This design was run with modified .lib files in place of the original ASAP7 PDK's. Gate delays, capacitances and power were changed (see the excerpt below), so these are not the results of the original ASAP7. The PDK's .lef, .gds and wire RC files are unchanged.

--- src/rtl/vdf_dsp_pkg.sv ---
// vdf_dsp_pkg: shared widths and types for the DSP column-sum datapath
package vdf_dsp_pkg;
    localparam int LIMB_W = 17;
    localparam int COL_W  = 48;
    typedef enum logic [1:0] {IDLE, RUN, FLUSH} norm_state_t;
    typedef logic [LIMB_W-1:0] limb_t;
endpackage

--- src/rtl/limb_carry_normaliser.sv ---
// limb_carry_normaliser: turns a stream of wide DSP column sums into carry-free limbs,
// flushing the residual carry as extra limbs after the last column.
module limb_carry_normaliser #(
    parameter int LIMB_W = vdf_dsp_pkg::LIMB_W,
    parameter int COL_W  = vdf_dsp_pkg::COL_W
) (
    input  logic              clk,
    input  logic              rst_n,
    input  logic              in_valid,
    output logic              in_ready,
    input  logic [COL_W-1:0]  in_data,
    input  logic              in_sop,
    input  logic              in_eop,
    output logic              out_valid,
    input  logic              out_ready,
    output logic [LIMB_W-1:0] out_data,
    output logic              out_last,
    output logic              err
);
    import vdf_dsp_pkg::*;

    localparam int CARRY_W     = COL_W - LIMB_W + 1;
    localparam int FLUSH_LIMBS = (CARRY_W + LIMB_W - 1) / LIMB_W;
    localparam int FC_W        = FLUSH_LIMBS > 1 ? $clog2(FLUSH_LIMBS) : 1;

    norm_state_t        state, state_nxt;
    logic [CARRY_W-1:0] carry, carry_nxt;
    logic [FC_W-1:0]    fcnt, fcnt_nxt;
    logic [COL_W:0]     sum;
    logic [LIMB_W-1:0]  data_nxt;
    logic               last_nxt, valid_nxt, err_nxt;
    logic               out_free, take, fl_done, fl_load, fl_last;

    assign out_free = !out_valid || out_ready;
    assign in_ready = rst_n && state != FLUSH && out_free;
    assign take     = in_valid && in_ready;
    assign fl_done  = state == FLUSH && out_valid && out_ready && out_last;
    assign fl_load  = state == FLUSH && out_free && !fl_done;
    assign fl_last  = fcnt == FC_W'(FLUSH_LIMBS - 1);
    assign sum      = {1'b0, in_data} + {{LIMB_W{1'b0}}, in_sop ? {CARRY_W{1'b0}} : carry};

    always_comb begin
        state_nxt = state;
        carry_nxt = carry;
        fcnt_nxt  = fcnt;
        err_nxt   = err;
        valid_nxt = out_valid && !out_ready;
        data_nxt  = out_data;
        last_nxt  = out_last;
        if (take) begin
            data_nxt  = sum[LIMB_W-1:0];
            last_nxt  = 1'b0;
            valid_nxt = 1'b1;
            carry_nxt = sum[COL_W:LIMB_W];
            state_nxt = in_eop ? FLUSH : RUN;
            // sop is mandatory in IDLE and forbidden in RUN
            err_nxt   = err || ((state == IDLE) != in_sop);
        end else if (fl_load) begin
            data_nxt  = carry[LIMB_W-1:0];
            last_nxt  = fl_last;
            valid_nxt = 1'b1;
            carry_nxt = carry >> LIMB_W;
            fcnt_nxt  = fl_last ? '0 : fcnt + 1'b1;
        end else if (fl_done) begin
            state_nxt = IDLE;
        end
    end

    always_ff @(posedge clk or negedge rst_n) begin
        if (!rst_n) begin
            state     <= IDLE;
            carry     <= '0;
            fcnt      <= '0;
            err       <= 1'b0;
            out_valid <= 1'b0;
            out_data  <= '0;
            out_last  <= 1'b0;
        end else begin
            state     <= state_nxt;
            carry     <= carry_nxt;
            fcnt      <= fcnt_nxt;
            err       <= err_nxt;
            out_valid <= valid_nxt;
            out_data  <= data_nxt;
            out_last  <= last_nxt;
        end
    end
endmodule
--- config.mk ---
export PLATFORM = asap7
export DESIGN_NAME = limb_carry_normaliser
export DESIGN_NICKNAME = d
export VERILOG_FILES = /design/src/rtl/vdf_dsp_pkg.sv /design/src/rtl/limb_carry_normaliser.sv
export SDC_FILE = /design/constraint.sdc
export NUM_CORES = 1
export LEC_CHECK = 0
export ABC_AREA = 1
export ABC_CLOCK_PERIOD_IN_PS = 440
export BUFFER_PORTS_ARGS = -buffer_cell BUFx2_ASAP7_75t_R
export CAP_MARGIN = 20
export CORE_MARGIN = 1
export CORE_UTILIZATION = 62
export CORNER = TC
export CTS_CLUSTER_DIAMETER = 30
export CTS_CLUSTER_SIZE = 20
export DETAILED_ROUTE_END_ITERATION = 8
export PLACE_DENSITY_LB_ADDON = 0.3
export SLEW_MARGIN = 20
export SYNTH_ARGS = -nofsm -noshare
export SYNTH_HDL_FRONTEND = slang
export SYNTH_SLANG_ARGS = --single-unit
export TC_NLDM_LIB_FILES = /design/modified/asap7sc7p5t_AO_RVT_TT_nldm_211120.lib /design/modified/asap7sc7p5t_INVBUF_RVT_TT_nldm_220122.lib /design/modified/asap7sc7p5t_OA_RVT_TT_nldm_211120.lib /design/modified/asap7sc7p5t_SIMPLE_RVT_TT_nldm_211120.lib /design/modified/asap7sc7p5t_SEQ_RVT_TT_nldm_220123.lib
--- constraint.sdc ---
# times in ps, capacitances in fF
create_clock -name clk -period 440 [get_ports clk]
set_input_delay 22 -clock clk [delete_from_list [all_inputs] [get_ports clk]]
set_output_delay 22 -clock clk [all_outputs]
set_load 1 [all_outputs]
--- asap7_excerpts/config.mk ---
# Some lines of asap7/config.mk
# A value set with ?= is a default, which the design's own settings replace.
export DONT_USE_CELLS          = *x1p*_ASAP7* *xp*_ASAP7*
export DONT_USE_CELLS          += SDF* ICG*
export IO_PLACER_H             ?= M4
export IO_PLACER_V             ?= M5
export PLACE_DENSITY ?= 0.60
export MIN_ROUTING_LAYER       ?= M2
export MIN_CLK_ROUTING_LAYER   ?= M4
export MAX_ROUTING_LAYER       ?= M7
--- asap7_excerpts/tech.lef ---
# Some lines of asap7/lef/asap7_tech_1x_201209.lef
LAYER M1
  TYPE ROUTING ;
  DIRECTION VERTICAL ;
  PITCH 0.036 ;
  WIDTH 0.018 ;
END M1
LAYER M2
  TYPE ROUTING ;
  DIRECTION HORIZONTAL ;
  WIDTH 0.018 ;
  PITCH 0.045 0.036 ;
END M2
LAYER M3
  TYPE ROUTING ;
  DIRECTION VERTICAL ;
  PITCH 0.036 ;
  WIDTH 0.018 ;
END M3
LAYER M4
  TYPE ROUTING ;
  DIRECTION HORIZONTAL ;
  PITCH 0.048 ;
  WIDTH 0.024 ;
END M4
LAYER M5
  TYPE ROUTING ;
  DIRECTION VERTICAL ;
  PITCH 0.048 ;
  WIDTH 0.024 ;
END M5
LAYER M6
  TYPE ROUTING ;
  DIRECTION HORIZONTAL ;
  PITCH 0.064 ;
  WIDTH 0.032 ;
END M6
LAYER M7
  TYPE ROUTING ;
  DIRECTION VERTICAL ;
  PITCH 0.064 ;
  WIDTH 0.032 ;
  TYPE ROUTING ;
  DIRECTION VERTICAL ;
END M7
# Some lines of asap7/lef/asap7sc7p5t_28_R_1x_220121a.lef
SITE asap7sc7p5t
  CLASS CORE ;
  SIZE 0.054 BY 0.270 ;
END asap7sc7p5t
--- asap7_excerpts/setRC.tcl ---
# Some lines of asap7/setRC.tcl
# Resistance in kohm and capacitance in fF, per um of wire. Final timing uses extracted values instead.
set_layer_rc -layer M2 -resistance 4.62311E-02 -capacitance 1.84542E-01
set_layer_rc -layer M3 -resistance 3.63251E-02 -capacitance 1.53955E-01
set_layer_rc -layer M4 -resistance 2.03083E-02 -capacitance 1.89434E-01
set_layer_rc -layer M5 -resistance 1.93005E-02 -capacitance 1.71593E-01
set_layer_rc -layer M6 -resistance 1.18619E-02 -capacitance 1.76146E-01
set_layer_rc -layer M7 -resistance 1.25311E-02 -capacitance 1.47030E-01
set_wire_rc -signal -resistance 3.23151E-02 -capacitance 1.73323E-01
set_wire_rc -clock -resistance 5.13971E-02 -capacitance 1.44549E-01
--- asap7_excerpts/modified/cells.lib ---
/* modified .lib (not the original values) */
/* An excerpt, not the whole library; the values are the modified ones that the flow read. Cells:
   for some kinds of gate, the type with the most total area after synthesis (run 1). It also covers
   part of the worst setup path after synthesis (run 1). Delay tables are given for some arcs of
   that path, cut to the rows and columns near its slews and loads. Of an arc's conditions, only
   those that set its delay on the path are kept. Further tables are examples, with their first few
   index points only. All files have the units and conditions of the first. Everything else is left
   out. */
/* /design/modified/asap7sc7p5t_AO_RVT_TT_nldm_211120.lib (modified) */
library (asap7sc7p5t_AO_RVT_TT_nldm_211120) {
  delay_model : table_lookup;
  capacitive_load_unit (1,ff);
  leakage_power_unit : "1pW";
  time_unit : "1ps";
  voltage_unit : "1V";
  nom_voltage : 0.7;
  lu_table_template (delay_template_7x7_x1) {
    variable_1 : input_net_transition;
    variable_2 : total_output_net_capacitance;
  }
  cell (AOI21x1_ASAP7_75t_R) {
    area : 0.11664;
    leakage_power () {
      value : 126.959;
    }
    pin (Y) {
      direction : output;
      function : "(!A1 * !B) + (!A2 * !B)";
      max_capacitance : 23.04;
      timing () {
        related_pin : "A1";
        timing_sense : negative_unate;
        timing_type : combinational;
        cell_rise (delay_template_7x7_x1) {
          index_1 ("5, 10, 20");
          index_2 ("0.36, 0.72, 1.44");
          values ( \
            "11.3491, 13.4715, 17.5497", \
            "13.0814, 15.1837, 19.2863", \
            "15.6662, 18.197, 22.7561" \
          );
        }
      }
    }
    pin (A1) {
      direction : input;
      capacitance : 0.81214;
      rise_capacitance : 0.802146;
      fall_capacitance : 0.81214;
    }
    pin (A2) {
      direction : input;
      capacitance : 0.703201;
      rise_capacitance : 0.703201;
      fall_capacitance : 0.702599;
    }
    pin (B) {
      direction : input;
      capacitance : 0.82809;
      rise_capacitance : 0.82809;
      fall_capacitance : 0.826652;
    }
  }
}
/* /design/modified/asap7sc7p5t_INVBUF_RVT_TT_nldm_220122.lib (modified) */
library (asap7sc7p5t_INVBUF_RVT_TT_nldm_211120) {
  lu_table_template (delay_template_7x7_x1) {
    variable_1 : input_net_transition;
    variable_2 : total_output_net_capacitance;
  }
  cell (BUFx12f_ASAP7_75t_R) {
    area : 0.26244;
    pin (Y) {
      direction : output;
      function : "A";
      max_capacitance : 368.64;
      timing () {
        related_pin : "A";
        timing_sense : positive_unate;
        timing_type : combinational;
        cell_rise (delay_template_7x7_x1) {
          index_1 ("10, 20, 40");
          index_2 ("11.52, 23.04");
          values ( \
            "25.6066, 31.5035", \
            "29.8256, 35.7267", \
            "36.2901, 42.3106" \
          );
        }
      }
    }
    pin (A) {
      direction : input;
      capacitance : 1.66344;
      rise_capacitance : 1.66344;
      fall_capacitance : 1.6624;
    }
  }
  cell (BUFx2_ASAP7_75t_R) {
    area : 0.0729;
    leakage_power () {
      value : 130.969;
    }
    pin (Y) {
      direction : output;
      function : "A";
      max_capacitance : 92.16;
    }
    pin (A) {
      direction : input;
      capacitance : 0.379338;
      rise_capacitance : 0.379338;
      fall_capacitance : 0.379303;
    }
  }
  cell (INVx1_ASAP7_75t_R) {
    area : 0.04374;
    leakage_power () {
      value : 30.1837;
    }
    pin (Y) {
      direction : output;
      function : "!A";
      max_capacitance : 46.08;
    }
    pin (A) {
      direction : input;
      capacitance : 0.51454;
      rise_capacitance : 0.51454;
      fall_capacitance : 0.514307;
    }
  }
  cell (INVx2_ASAP7_75t_R) {
    area : 0.05832;
    pin (Y) {
      direction : output;
      function : "!A";
      max_capacitance : 92.16;
      timing () {
        related_pin : "A";
        timing_sense : negative_unate;
        timing_type : combinational;
        cell_rise (delay_template_7x7_x1) {
          index_1 ("5, 10, 20, 40");
          index_2 ("1.44, 2.88");
          values ( \
            "7.20775, 10.4504", \
            "9.19008, 12.418", \
            "12.2885, 16.4493", \
            "16.5045, 22.2927" \
          );
        }
      }
    }
    pin (A) {
      direction : input;
      capacitance : 0.990032;
      rise_capacitance : 0.990032;
      fall_capacitance : 0.989036;
    }
  }
}
/* /design/modified/asap7sc7p5t_OA_RVT_TT_nldm_211120.lib (modified) */
library (asap7sc7p5t_OA_RVT_TT_nldm_211120) {
  lu_table_template (delay_template_7x7_x1) {
    variable_1 : input_net_transition;
    variable_2 : total_output_net_capacitance;
  }
  power_lut_template (power_template_7x7_x1) {
    variable_1 : input_transition_time;
    variable_2 : total_output_net_capacitance;
  }
  cell (OAI21x1_ASAP7_75t_R) {
    area : 0.11664;
    leakage_power () {
      value : 156.895;
    }
    pin (Y) {
      direction : output;
      function : "(!A1 * !A2) + (!B)";
      max_capacitance : 46.08;
      timing () {
        related_pin : "A2";
        timing_sense : negative_unate;
        timing_type : combinational;
        cell_rise (delay_template_7x7_x1) {
          index_1 ("10, 20, 40, 80");
          index_2 ("0.72, 1.44, 2.88, 5.76");
          values ( \
            "11.1064, 13.8082, 19.174, 29.7991", \
            "13.4504, 16.3483, 21.7133, 32.3477", \
            "16.8824, 20.3413, 26.5129, 37.4251", \
            "21.7601, 25.9828, 33.747, 46.6493" \
          );
        }
      }
      internal_power () {
        related_pin : "B";
        when : "(!A1 * A2)";
        rise_power (power_template_7x7_x1) {
          index_1 ("5, 10, 20");
          index_2 ("0.72, 1.44, 2.88");
          values ( \
            "0.346816, 0.350541, 0.356527", \
            "0.336714, 0.343461, 0.345913", \
            "0.332324, 0.334296, 0.342073" \
          );
        }
      }
    }
    pin (A1) {
      direction : input;
      capacitance : 0.923292;
      rise_capacitance : 0.923292;
      fall_capacitance : 0.910552;
    }
    pin (A2) {
      direction : input;
      capacitance : 0.790573;
      rise_capacitance : 0.790573;
      fall_capacitance : 0.79051;
    }
    pin (B) {
      direction : input;
      capacitance : 1.03807;
      rise_capacitance : 1.0363;
      fall_capacitance : 1.03807;
    }
  }
}
/* /design/modified/asap7sc7p5t_SIMPLE_RVT_TT_nldm_211120.lib (modified) */
library (asap7sc7p5t_SIMPLE_RVT_TT_nldm_211120) {
  lu_table_template (delay_template_7x7_x1) {
    variable_1 : input_net_transition;
    variable_2 : total_output_net_capacitance;
  }
  power_lut_template (power_template_7x7_x1) {
    variable_1 : input_transition_time;
    variable_2 : total_output_net_capacitance;
  }
  cell (AND2x2_ASAP7_75t_R) {
    area : 0.08748;
    leakage_power () {
      value : 97.3609;
    }
    pin (Y) {
      direction : output;
      function : "(A * B)";
      max_capacitance : 92.16;
      timing () {
        related_pin : "A";
        timing_sense : positive_unate;
        timing_type : combinational;
        cell_rise (delay_template_7x7_x1) {
          index_1 ("5, 10, 20");
          index_2 ("1.44, 2.88");
          values ( \
            "27.6665, 32.7681", \
            "29.391, 34.4773", \
            "32.6779, 37.7554" \
          );
        }
      }
    }
    pin (A) {
      direction : input;
      capacitance : 0.44466;
      rise_capacitance : 0.44466;
      fall_capacitance : 0.432495;
    }
    pin (B) {
      direction : input;
      capacitance : 0.484216;
      rise_capacitance : 0.483943;
      fall_capacitance : 0.484216;
    }
  }
  cell (FAx1_ASAP7_75t_R) {
    area : 0.20412;
    pin (CON) {
      direction : output;
      function : "(!A * !B) + (!A * !CI) + (!B * !CI)";
      max_capacitance : 46.08;
      timing () {
        related_pin : "B";
        timing_sense : negative_unate;
        timing_type : combinational;
        when : "(A * !CI)";
        cell_fall (delay_template_7x7_x1) {
          index_1 ("20, 40");
          index_2 ("0.72, 1.44");
          values ( \
            "17.1963, 20.8124", \
            "21.9599, 26.0835" \
          );
        }
      }
    }
    pin (SN) {
      direction : output;
      function : "(A * B * !CI) + (A * !B * CI) + (!A * B * CI) + (!A * !B * !CI)";
      max_capacitance : 46.08;
    }
    pin (A) {
      direction : input;
      capacitance : 1.4433;
      rise_capacitance : 1.4404;
      fall_capacitance : 1.4433;
    }
    pin (B) {
      direction : input;
      capacitance : 1.5774;
      rise_capacitance : 1.57673;
      fall_capacitance : 1.5774;
    }
    pin (CI) {
      direction : input;
      capacitance : 1.18062;
      rise_capacitance : 1.17892;
      fall_capacitance : 1.18062;
    }
  }
  cell (MAJx2_ASAP7_75t_R) {
    area : 0.13122;
    leakage_power () {
      value : 112.085;
    }
    pin (Y) {
      direction : output;
      function : "(A * B) + (A * C) + (B * C)";
      max_capacitance : 92.16;
    }
    pin (A) {
      direction : input;
      capacitance : 0.472118;
      rise_capacitance : 0.471831;
      fall_capacitance : 0.472118;
    }
    pin (B) {
      direction : input;
      capacitance : 0.890891;
      rise_capacitance : 0.883828;
      fall_capacitance : 0.890891;
    }
    pin (C) {
      direction : input;
      capacitance : 0.757618;
      rise_capacitance : 0.757618;
      fall_capacitance : 0.756961;
    }
  }
  cell (NAND2x1_ASAP7_75t_R) {
    area : 0.08748;
    leakage_power () {
      value : 64.7772;
    }
    pin (Y) {
      direction : output;
      function : "(!A) + (!B)";
      max_capacitance : 46.08;
      timing () {
        related_pin : "B";
        timing_sense : negative_unate;
        timing_type : combinational;
        cell_rise (delay_template_7x7_x1) {
          index_1 ("10, 20");
          index_2 ("1.44, 2.88");
          values ( \
            "12.9052, 18.6615", \
            "16.4443, 22.1985" \
          );
        }
      }
    }
    pin (A) {
      direction : input;
      capacitance : 1.03969;
      rise_capacitance : 1.03969;
      fall_capacitance : 1.00167;
    }
    pin (B) {
      direction : input;
      capacitance : 1.03985;
      rise_capacitance : 1.03829;
      fall_capacitance : 1.03985;
    }
  }
  cell (NOR2x1_ASAP7_75t_R) {
    area : 0.08748;
    leakage_power () {
      value : 46.7758;
    }
    pin (Y) {
      direction : output;
      function : "(!A * !B)";
      max_capacitance : 46.08;
      timing () {
        related_pin : "A";
        timing_sense : negative_unate;
        timing_type : combinational;
        cell_fall (delay_template_7x7_x1) {
          index_1 ("10, 20, 40");
          index_2 ("0.72, 1.44");
          values ( \
            "8.8027, 10.8774", \
            "11.4752, 13.7985", \
            "15.2117, 18.4715" \
          );
        }
      }
      internal_power () {
        related_pin : "B";
        rise_power (power_template_7x7_x1) {
          index_1 ("5, 10, 20");
          index_2 ("0.72, 1.44, 2.88");
          values ( \
            "0.209835, 0.213947, 0.216902", \
            "0.203182, 0.20951, 0.211265", \
            "0.198614, 0.201986, 0.205732" \
          );
        }
      }
    }
    pin (A) {
      direction : input;
      capacitance : 1.08147;
      rise_capacitance : 1.04084;
      fall_capacitance : 1.08147;
    }
    pin (B) {
      direction : input;
      capacitance : 1.09855;
      rise_capacitance : 1.09855;
      fall_capacitance : 1.09589;
    }
  }
  cell (OR3x1_ASAP7_75t_R) {
    area : 0.08748;
    leakage_power () {
      value : 92.8593;
    }
    pin (Y) {
      direction : output;
      function : "(A) + (B) + (C)";
      max_capacitance : 46.08;
      timing () {
        related_pin : "A";
        timing_sense : positive_unate;
        timing_type : combinational;
        cell_rise (delay_template_7x7_x1) {
          index_1 ("5, 10");
          index_2 ("0.72, 1.44");
          values ( \
            "13.3047, 16.365", \
            "14.9804, 18.0349" \
          );
        }
      }
    }
    pin (A) {
      direction : input;
      capacitance : 0.425886;
      rise_capacitance : 0.425886;
      fall_capacitance : 0.424377;
    }
    pin (B) {
      direction : input;
      capacitance : 0.398205;
      rise_capacitance : 0.390055;
      fall_capacitance : 0.398205;
    }
    pin (C) {
      direction : input;
      capacitance : 0.398411;
      rise_capacitance : 0.389501;
      fall_capacitance : 0.398411;
    }
  }
  cell (TIEHIx1_ASAP7_75t_R) {
    area : 0.04374;
    leakage_power () {
      value : 0.710235;
    }
    pin (H) {
      direction : output;
      function : "1";
    }
  }
  cell (XOR2x2_ASAP7_75t_R) {
    area : 0.16038;
    leakage_power () {
      value : 248.867;
    }
    pin (Y) {
      direction : output;
      function : "(A * !B) + (!A * B)";
      max_capacitance : 92.16;
      timing () {
        related_pin : "A";
        timing_sense : positive_unate;
        timing_type : combinational;
        when : "!B";
        cell_fall (delay_template_7x7_x1) {
          index_1 ("10, 20");
          index_2 ("1.44, 2.88");
          values ( \
            "34.4549, 38.9846", \
            "38.4536, 42.9695" \
          );
        }
      }
    }
    pin (A) {
      direction : input;
      capacitance : 0.884004;
      rise_capacitance : 0.805581;
      fall_capacitance : 0.884004;
    }
    pin (B) {
      direction : input;
      capacitance : 0.93315;
      rise_capacitance : 0.93315;
      fall_capacitance : 0.925764;
    }
  }
}
/* /design/modified/asap7sc7p5t_SEQ_RVT_TT_nldm_220123.lib (modified) */
library (asap7sc7p5t_SEQ_RVT_TT_nldm_220123) {
  lu_table_template (delay_template_7x7) {
    variable_1 : input_net_transition;
    variable_2 : total_output_net_capacitance;
  }
  power_lut_template (passive_power_template_7x1) {
    variable_1 : input_transition_time;
  }
  cell (DFFASRHQNx1_ASAP7_75t_R) {
    area : 0.37908;
    leakage_power () {
      value : 173.133;
    }
    pin (QN) {
      direction : output;
      function : "IQN";
      max_capacitance : 46.08;
      timing () {
        related_pin : "CLK";
        timing_sense : non_unate;
        timing_type : rising_edge;
        cell_rise (delay_template_7x7) {
          index_1 ("5, 10");
          index_2 ("0.72, 1.44, 2.88");
          values ( \
            "50.2603, 55.3431, 63.7016", \
            "51.9505, 57.0317, 65.3958" \
          );
        }
      }
    }
    pin (CLK) {
      direction : input;
      capacitance : 0.342545;
      rise_capacitance : 0.342545;
      fall_capacitance : 0.341211;
      internal_power () {
        when : "(!D * !RESETN * !SETN * !QN)";
        rise_power (passive_power_template_7x1) {
          index_1 ("5, 10, 20");
          values ( \
            "0.168219, 0.166388, 0.163314" \
          );
        }
      }
    }
    pin (D) {
      direction : input;
      capacitance : 0.415642;
      rise_capacitance : 0.415642;
      fall_capacitance : 0.413479;
    }
    pin (RESETN) {
      direction : input;
      capacitance : 0.547445;
      rise_capacitance : 0.547445;
      fall_capacitance : 0.54562;
    }
    pin (SETN) {
      direction : input;
      capacitance : 0.798793;
      rise_capacitance : 0.797158;
      fall_capacitance : 0.798793;
    }
    ff (IQN,IQNN) {
      clear : "!SETN";
      clocked_on : "CLK";
      next_state : "!D";
      preset : "!RESETN";
    }
  }
}
Results with the modified .lib:
# Use of the excerpt's cells after synthesis (run 1)
[synth_cells_by_type]
columns = ["cell_type", "n", "area_um2"]
rows = [
  ["DFFASRHQNx1", 55, 20.849],
  ["OAI21x1", 166, 19.362],
  ["NOR2x1", 202, 17.671],
  ["NAND2x1", 120, 10.498],
  ["INVx1", 226, 9.885],
  ["AOI21x1", 35, 4.082],
  ["XOR2x2", 19, 3.047],
  ["OR3x1", 28, 2.449],
  ["BUFx2", 31, 2.260],
  ["MAJx2", 9, 1.181],
  ["BUFx12f", 4, 1.050],
  ["AND2x2", 9, 0.787],
  ["INVx2", 8, 0.467],
  ["FAx1", 1, 0.204],
  ["TIEHIx1", 1, 0.044],
  ["types not in the excerpt (25)", 144, 20.077],
  ["all cells", 1058, 113.914],
]

# Worst setup path after synthesis (run 1), arc by arc
# Ideal clock, no wire load.
[synth_path_start]
kind = "input port to flip-flop"
input_arrival_ps = 22.0
[synth_path_arcs]
columns = ["cell_type", "pins", "edges", "input_slew_ps", "fanout", "output_load_fF", "arc_delay_ps"]
rows = [
  ["BUFx6f", "A to Y", "rise to rise", 0.0, 3, 3.09, 17.2],
  ["BUFx12f", "A to Y", "rise to rise", 11.7, 10, 12.29, 26.7],
  ["BUFx12f", "A to Y", "rise to rise", 19.2, 10, 19.67, 33.6],
  ["NOR2x1", "A to Y", "rise to fall", 27.0, 1, 0.99, 13.8],
  ["INVx2", "A to Y", "fall to rise", 13.7, 2, 2.14, 12.1],
  ["NOR2x1", "B to Y", "rise to fall", 14.2, 2, 1.60, 11.3],
  ["INVx1", "A to Y", "fall to rise", 15.8, 2, 1.98, 17.7],
  ["FAx1", "B to CON", "rise to fall", 23.5, 1, 0.51, 17.0],
  ["INVx1", "A to Y", "fall to rise", 19.6, 2, 1.97, 19.2],
  ["NOR2x1", "A to Y", "rise to fall", 24.3, 1, 0.79, 12.5],
  ["OAI21x1", "A2 to Y", "fall to rise", 12.2, 4, 4.42, 25.4],
  ["NOR2x1", "B to Y", "rise to fall", 43.2, 3, 2.68, 21.8],
  ["OAI21x1", "A2 to Y", "fall to rise", 23.5, 2, 1.74, 18.2],
  ["NAND2x1", "B to Y", "rise to fall", 24.7, 2, 1.92, 15.4],
  ["NAND2x1", "B to Y", "fall to rise", 18.5, 2, 2.14, 18.7],
  ["NAND2x1", "B to Y", "rise to fall", 26.4, 1, 0.88, 11.6],
  ["XOR2x2", "A to Y", "fall to fall", 13.4, 1, 0.79, 33.8],
  ["OAI21x1", "A2 to Y", "fall to rise", 12.2, 1, 0.42, 10.5],
]
[synth_capture]
arrival_ps = 358.4
t_required_ps = 413.5
slack_ps = 55.1

Results with the modified .lib:
==> out/results.ini, run 1 <==
[floorplanning]
start_util_pct = 63.78
dieArea_um2 = 241.9
fp-row-count = 49
io-pin-count = 75
die_h_um = 15.55
core_area_um2 = 178.6
die_w_um = 15.55

[cts]
clkTransAtPathRegs_ps = 39
post-cts-setup-buffer-count = 0
clkLatencyLatePin_ps = 81
cts_max_path_buffers = 2
cts.repair.resized = 0
cts_tree = built
numCtsBuffers = 5
hold_buffers = 40
cts_sinks = 55
clockRootBuffer = BUFx4
cts_max_level = 2

[critical_path]
critPathArrivalTime_ps = 474
critical_path_class = flop to flop
start_kind = flop
cpLargestDelayFamily = simple AND/OR/NAND/NOR gates
crit_buf_inv = 2
required_ps = 518
worst_path_max_delay_cell = DFFASRHQNx1
cp_cell_sequence = NAND2x1 -> AND3x1 -> AND2x2 -> BUFx6f -> NOR2x1 -> INVx1 -> OA22x2 -> OAI21x1
crit_path_end_kind = flop
critPathMaxStageDelay_ps = 77
crit_fanout = 23

[power]
clkPwrFrac_pct = 6.3
power_density_nw_per_um2 = 7647
netSwitchingFraction_pct = 57.64
p_comb_share_pct = 67.9
p_leak_nw = 73.58
p_int_w = 0.0004095
p_sw_w = 0.0005573
ir_drop_mv = 2.463
pwr-share-seq_pct = 25.9

[sta]
setup-tns-final_ps = 0
fin_crit_sh_pct = 90.06
setup_viol = 0
max-slew-margin-rel_pct = 58.72
drv_slew = 0
finClkSkew_ps = 6.470
finalHoldViolations = 0
fmax_mhz = 2523
period_needed_ps = 396.3
worst_slack_ps = 43.72
rsz0062_at_grt = no
tightest_slew_ps = 132.1

[cells_and_area]
nets = 1262
drive_above_1_share_pct = 19.45
n_antenna_cell = 0
syn_to_final_growth_pct = 10.99

[drt]
num_vias = 9005
routedWlPerCell_um = 2.022
wl_m2_um = 911
dr.pass1.iters = 4
drtIter0Drc = 117
drc = 0
wl_m4_um = 316
postRouteAntennaNets = 0
wl_m3_um = 1332
avgViaCountPerCell = 6.895
routed_wl_um = 2641

[place]
dp_hpwl_um = 2191
place_congestion = 0.6480
dp_slack_ps = 33.67
port_buffers = 74

[synthesis]
syn_area_um2 = 113.9
avgSynthCellArea_um2 = 0.1077
synth_top_cell_by_area = DFFASRHQNx1
synth_top_area_share_pct = 18.30
yosysMostFrequentCell = INVx1
synth-seq-area-share_pct = 18.30
ys.flop_type = DFFASRHQNx1
yosys-top-cells-area = DFFASRHQNx1, OAI21x1, NOR2x1
ys_warn_count = 1
synth_cells = 1058
synth_top_cells_by_count = INVx1, NOR2x1, OAI21x1, NAND2x1, DFFASRHQNx1
synth_cell_types = 40
async_flop_share_pct = 100.0
ys_ff_latch = 55

[grt]
grt_pass1_vias = 8068
grt_remaining_overflow = 0
grt.total_usage_pct = 13.44
grt_max_degree = 56
grt_pass1_wl_um = 4139

[run]
cap_violations = 0

[run_status]
status = completed

[worst_hold_path]
hp-class = input pin to flop

[stage by stage]
step           std cells  util, %   power, W  area, um^2  hold WS, ps
6_report            1306    70.79  0.0009669       126.4        2.886
5_1_grt             1306    70.79   0.001013       126.4        1.624
4_1_cts             1305    70.75  0.0009650       126.4      0.06272
3_5_place_dp        1257    68.69  0.0008985       122.7        54.48
3_3_place_gp        1257    68.69  0.0008912       122.7        54.08
2_1_floorplan       1112        -  0.0007885       116.3        1.261
[cells in the final DEF, fill, tap and decap left out, types with 7 or more instances in the layout]
| master | n |
|---|---|
| DFFASRHQNx1 | 55 |
| AOI21x1 | 35 |
| OAI21x1 | 166 |
| AND3x1 | 9 |
| NAND2x2 | 8 |
| BUFx6f | 15 |
| INVx2 | 10 |
| NOR2x1 | 202 |
| XOR2x2 | 19 |
| AOI22x1 | 10 |
| AO21x1 | 7 |
| OA21x2 | 20 |
| MAJx2 | 9 |
| BUFx2 | 114 |
| OR3x1 | 28 |
| TIEHIx1 | 55 |
| NAND2x1 | 120 |
| AND2x2 | 9 |
| NOR3x1 | 38 |
| NOR2x2 | 7 |
| INVx1 | 225 |
[power groups by stage]
stage               sequential (W)  combinational [W]  clock (W)
floorplan                 0.000216           0.000573          0
global placement          0.000251           0.000640          0
detailed placement        0.000252           0.000647          0
CTS                       0.000248           0.000654  0.0000623
global route              0.000255           0.000693  0.0000661
finish                    0.000250           0.000656  0.0000607
[path summary, 6_finish.rpt]
kind / start / to / slack (ps) / depth (start not counted)
max in group asynchronous: rst_n / carry[16] / 384 / 4
min reg2reg: out_data[14] / out_data[14] / 52 / 1
max: state[0] / carry[6] / 44 / 8
max reg2reg: state[0] / carry[6] / 44 / 8
min in group asynchronous: rst_n / out_data[3] / 16 / 4
min: in_data[34] / carry[17] / 3 / 5
[flip-flops by register name, summed over array words and instances (netlist names)]
| signal | cells |
|---|---|
| fcnt | 1 |
| out_last | 1 |
| carry | 32 |
| out_data | 17 |
| err | 1 |
| state | 2 |
| out_valid | 1 |
[cell type report]
type,count,area (um^2)
clock buffers,5,0.5103
clock inverters,3,0.2624
fillers,1012,52.17
inverters,234,10.37
multi-input cells,726,78.59
flip-flops and latches,55,20.85
well taps,98,2.858
tie cells,55,2.406
repair buffers,130,10.60
[per-layer routing]
layer	vias up	share of wire (%)	GRT usage [%]
M7	-	0	0
M6	0	0	0
M5	0	3.1	2.838
M4	59	12	2.683
M3	602	50	28.34
M2	4840	34	31.07
M1	3504	-	-
[tightest hold or removal path: stages]
cell and delay, ps:
BUFx2 17, BUFx2 26, INVx1 15, OAI21x1 14, OAI21x1 8
[logic make-up (layout without fill, tap and decap cells)]
logic type | Yosys count | in the layout | share of synthesized area [%]
buffers and inverters | 276 | 372 | 12.67
XOR/XNOR | 25 | 25 | 3.584
adder cells (fa/ha/maj) | 10 | 10 | 1.216
flip-flops | 55 | 55 | 18.30
AND/OR/NAND/NOR | 439 | 439 | 38.19
AO/OA/AOI/OAI | 252 | 252 | 26.00
other | 1 | 55 | 0.03840
(Power assumes the default switching activity.)
==> run 2, diff against run 1 <==
- CELL_PAD_IN_SITES_DETAIL_PLACEMENT: default -> 0
- CELL_PAD_IN_SITES_GLOBAL_PLACEMENT: default -> 1
- CORE_UTILIZATION: 62 -> 48
- CTS_CLUSTER_SIZE: 20 -> 14
- MAX_ROUTING_LAYER: default -> M5
Results with the modified .lib:
==> out/results.ini, run 2 (synthesis gave the netlist of run 1 again) <==
[grt]
grt_pass1_vias = 8224
grt_pass1_wl_um = 4375
grt.total_usage_pct = 15.06
grt_max_degree = 51
grt_remaining_overflow = 0

[power]
pwr-share-seq_pct = 25.4
p_comb_share_pct = 66.6
ir_drop_mv = 2.585
clkPwrFrac_pct = 8.1
totalPowerFinal_w = 0.0009916
p_sw_w = 0.0005637
power_density_nw_per_um2 = 7774
p_int_w = 0.0004279
p_leak_nw = 74.83
netSwitchingFraction_pct = 56.85

[floorplanning]
start_util_pct = 49.13
die_w_um = 17.41
core_area_um2 = 231.9
fp-row-count = 56
io-pin-count = 75
die_h_um = 17.41
dieArea_um2 = 302.9

[cells_and_area]
finalNonFillerCells = 1323
top_regs = carry (32), out_data (17), state (2)
drive_above_1_share_pct = 19.65
largest_reg_flops = 32
final_cell_mix = INVx1, NOR2x1, OAI21x1
n_antenna_cell = 0
syn_to_final_growth_pct = 11.98
final_common_cell = INVx1
nets = 1265
largest_register = carry
fillCellCount = 1435

[drt]
wl_m2_um = 1123
avgViaCountPerCell = 6.788
wl_m4_um = 235
routed_wl_um = 2871
drc = 0
routedWlPerCell_um = 2.170
postRouteAntennaNets = 0
dr.pass1.iters = 3
num_vias = 8981
wl_m3_um = 1449
drtIter0Drc = 111

[place]
dp_hpwl_um = 2430
place_congestion = 0.6667
port_buffers = 74
dp_cells = 1273
dp_slack_ps = 20.66

[cts]
cts_tree = built
cts_sinks = 55
cts_max_level = 2
clkTransAtPathRegs_ps = 39
post-cts-setup-buffer-count = 0
hold_buffers = 42
clkLatencyLatePin_ps = 81
clockRootBuffer = BUFx4
cts_max_path_buffers = 2
numCtsBuffers = 5
cts.repair.resized = 0

[critical_path]
required_ps = 508
crit_fanout = 4
critPathArrivalTime_ps = 462
crit_path_end_kind = flop
start_kind = flop
critical_path_class = flop to flop

[sta]
setup-tns-final_ps = 0
tightest_slew_ps = 130.3
finalHoldViolations = 0
rsz0062_at_grt = no
drv_slew = 0
worst_slack_ps = 45.60
fmax_mhz = 2536
setup_viol = 0
period_needed_ps = 394.4
fin_crit_sh_pct = 89.64
hold_slack_ps = 3.415
finClkSkew_ps = 6.293
max-slew-margin-rel_pct = 59.27

[run_status]
status = completed

[run]
cap_violations = 0

[worst_hold_path]
hp-class = input pin to flop

[run 2: cell count changes in the layout (fill, tap and decap cells not counted)]
cell	previous run	this run
BUFx2	114	116
BUFx24	0	1
BUFx6f	15	17
INVx2	10	9
INVx4	1	0
INVx5	0	1
INVx6	1	0
[run 2: per-layer routing]
metal,vias to the layer above,track usage (%),part of all wire [%]
M2,4968,27.35,39
M5,0,1.859,2.2
M4,53,1.874,8.2
M7,-,-,0
M6,0,-,0
M1,3511,-,-
M3,449,24.76,50
[run 2: per-stage QoR]
| stage | instance area (um^2) | util [%] |
|---|---|---|
| floorplan | 116.3 | - |
| global placement | 123.4 | 53.21 |
| detailed placement | 123.4 | 53.21 |
| CTS | 127.6 | 55.01 |
| global route | 127.6 | 55.01 |
| finish | 127.6 | 55.01 |
[run 2: path summary, 6_finish.rpt]
check	from	to	slack, ps	depth (start not counted)
max in group asynchronous	rst_n	carry[0]	376	4
worst min register to register	out_data[12]	out_data[12]	51	1
worst min-delay path	in_data[22]	carry[5]	3	6
min in group asynchronous	rst_n	state[1]	17	4
worst max-delay path	carry[0]	carry[17]	46	18
worst max register to register	carry[0]	carry[17]	46	18
[run 2: power groups by stage]
stage / logic (W) / registers [W] / clock network (W)
3_3_place_gp: 0.000648 / 0.000253 / 0
2_1_floorplan: 0.000573 / 0.000216 / 0
3_5_place_dp: 0.000652 / 0.000254 / 0
5_1_grt: 0.000697 / 0.000256 / 0.0000852
4_1_cts: 0.000661 / 0.000250 / 0.0000821
6_report: 0.000660 / 0.000251 / 0.0000798
[run 2: area by class of cell]
type	count	area [um^2]	area share, %
Multi-Input combinational cell	726	78.59	61.61
Inverter	234	10.37	8.127
Sequential cell	55	20.85	16.34
Clock inverter	1	0.1021	0.08001
Tap cell	112	3.266	2.560
Timing Repair Buffer	133	10.96	8.595
Clock buffer	7	1.021	0.8001
Tie cell	55	2.406	1.886
[run 2: critical path: stages (launching register included)]
cell,delay [ps]
DFFASRHQNx1,69
NOR2x1,14
INVx2,12
NOR2x1,12
INVx1,17
FAx1,21
INVx1,20
NOR2x1,13
OAI21x1,22
NOR2x1,24
OAI21x1,16
NAND2x1,23
NAND2x1,24
NOR2x1,15
NOR2x1,14
INVx1,20
NOR2x1,12
OAI21x1,10
BUFx2,24
==> run 3, diff against run 2 <==
- ABC_CLOCK_PERIOD_IN_PS: 440 -> 400
- BUFFER_PORTS_ARGS: -buffer_cell BUFx2_ASAP7_75t_R -> -buffer_cell BUFx3_ASAP7_75t_R
- clock period: 440 -> 400 ps (I/O delays scaled with it)
Results with the modified .lib:
==> out/results.ini, run 3 (synthesis gave the netlist of run 1 again) <==
[cts]
clkTransAtPathRegs_ps = 39
numCtsBuffers = 5
cts_tree = built
cts_sinks = 55
clkLatencyLatePin_ps = 80
hold_buffers = 39
post-cts-setup-buffer-count = 0
cts_max_path_buffers = 2
clockRootBuffer = BUFx4
cts.repair.resized = 0
cts_max_level = 2

[cells_and_area]
final_common_cell = INVx1
fillCellCount = 1385
final_cell_mix = INVx1, NOR2x1, OAI21x1
top_regs = carry (32), out_data (17), state (2)
finalInstanceArea_um2 = 130.2
drive_above_1_share_pct = 20.38
nets = 1276
syn_to_final_growth_pct = 14.26
largest_register = carry
n_antenna_cell = 0
largest_reg_flops = 32
post-route-util_pct = 56.13

[drt]
postRouteAntennaNets = 0
wl_m3_um = 1425
avgViaCountPerCell = 6.601
routed_wl_um = 2849
num_vias = 8806
drtIter0Drc = 92
wl_m2_um = 1164
drc = 0
dr.pass1.iters = 4
wl_m4_um = 206
routedWlPerCell_um = 2.136

[grt]
grt_max_degree = 56
grt_pass1_vias = 8054
grt_remaining_overflow = 0
grt.total_usage_pct = 15.11
grt_pass1_wl_um = 4379

[sta]
tightest_slew_ps = 122.8
setup_viol = 0
max-slew-margin-rel_pct = 61.62
finClkSkew_ps = 5.618
period_needed_ps = 370.3
fmax_mhz = 2700
setup-tns-final_ps = 0
fin_crit_sh_pct = 92.58
worst_slack_ps = 29.66
drv_slew = 0
finalHoldViolations = 0
rsz0062_at_grt = no

[place]
dp_hpwl_um = 2396
port_buffers = 74
post_dp_cell_area_um2 = 125.9
place_congestion = 0.6602
dp_slack_ps = 7.522

[power]
ir_drop_mv = 2.891
p_leak_nw = 80.49
power_density_nw_per_um2 = 8450
totalPowerFinal_w = 0.001100

[critical_path]
cpLargestDelayFamily = simple AND/OR/NAND/NOR gates
crit_buf_inv = 4
critPathArrivalTime_ps = 435
critPathMaxStageDelay_ps = 69
worst_path_max_delay_cell = DFFASRHQNx1
cp_cell_sequence = NOR2x1 -> INVx2 -> NOR2x1 -> INVx1 -> FAx1 -> INVx1 -> NOR2x1 -> OAI21x1 -> NOR2x1 -> OAI21x1 -> NAND2x1 -> NAND2x1 -> NOR2x1 -> NOR2x1 -> INVx1 -> NOR2x1 -> OAI21x1
critical_path_class = flop to flop
crit_path_end_kind = flop
crit_fanout = 4
crit_top_cell = NOR2x1
required_ps = 465
start_kind = flop

[floorplanning]
dieArea_um2 = 302.9
start_util_pct = 49.13
die_w_um = 17.41
fp-row-count = 56
core_area_um2 = 231.9
die_h_um = 17.41
io-pin-count = 75

[run_status]
status = completed

[run]
cap_violations = 0

[worst_hold_path]
hp-class = input pin to flop

## run 3: cell types whose count changed in the layout (fill, tap and decap cells not counted)
cell,before,now
BUFx2,116,44
BUFx3,0,73
BUFx6f,17,27
## run 3: path summary, 6_finish.rpt
| kind | from | endpoint | slack (ps) | cells past startpoint |
|---|---|---|---|---|
| max reg2reg | carry[0] | carry[17] | 30 | 17 |
| max | carry[0] | carry[17] | 30 | 17 |
| min | in_data[46] | carry[29] | 6 | 7 |
| min in group asynchronous | rst_n | carry[28] | 14 | 4 |
| min reg2reg | out_data[12] | out_data[12] | 52 | 1 |
| max in group asynchronous | rst_n | carry[3] | 344 | 4 |
## run 3: power breakdown
part,internal (W),switching (W)
Combinational,0.000276,0.000462
Sequential,0.000170,0.000105
Clock,0.0000359,0.0000509
## run 3: final cells by class
class	instances	area (um^2)	area share [%]
Clock buffer	7	1.021	0.7841
Clock inverter	1	0.1021	0.07841
Inverter	234	10.37	7.965
Multi-Input combinational cell	726	78.59	60.38
Sequential cell	55	20.85	16.02
Tap cell	112	3.266	2.509
Tie cell	55	2.406	1.848
Timing Repair Buffer	144	13.56	10.42
## run 3: tightest hold or removal path, delay by kind of cell
| family | cells | cell delay, ps |
|---|---|---|
| compound gates | 2 | 18 |
| buf+inv | 4 | 61 |
| simple gates | 1 | 8 |
## run 3: per-layer routing
| metal | vias to the layer above | part of all wire [%] | GRT usage (%) |
|---|---|---|---|
| M6 | 0 | 0 | - |
| M5 | 0 | 1.8 | 1.711 |
| M2 | 4806 | 41 | 28.16 |
| M3 | 413 | 50 | 24.41 |
| M1 | 3535 | - | - |
| M4 | 52 | 7.2 | 1.797 |
| M7 | - | 0 | - |
## run 3: through the flow
step | hold WS, ps | instances
floorplan | -0.7392 | 1112
global placement | 52.48 | 1283
detailed placement | 52.17 | 1283
CTS | 0.3782 | 1330
global route | 2.441 | 1334
finish | 6.170 | 1334
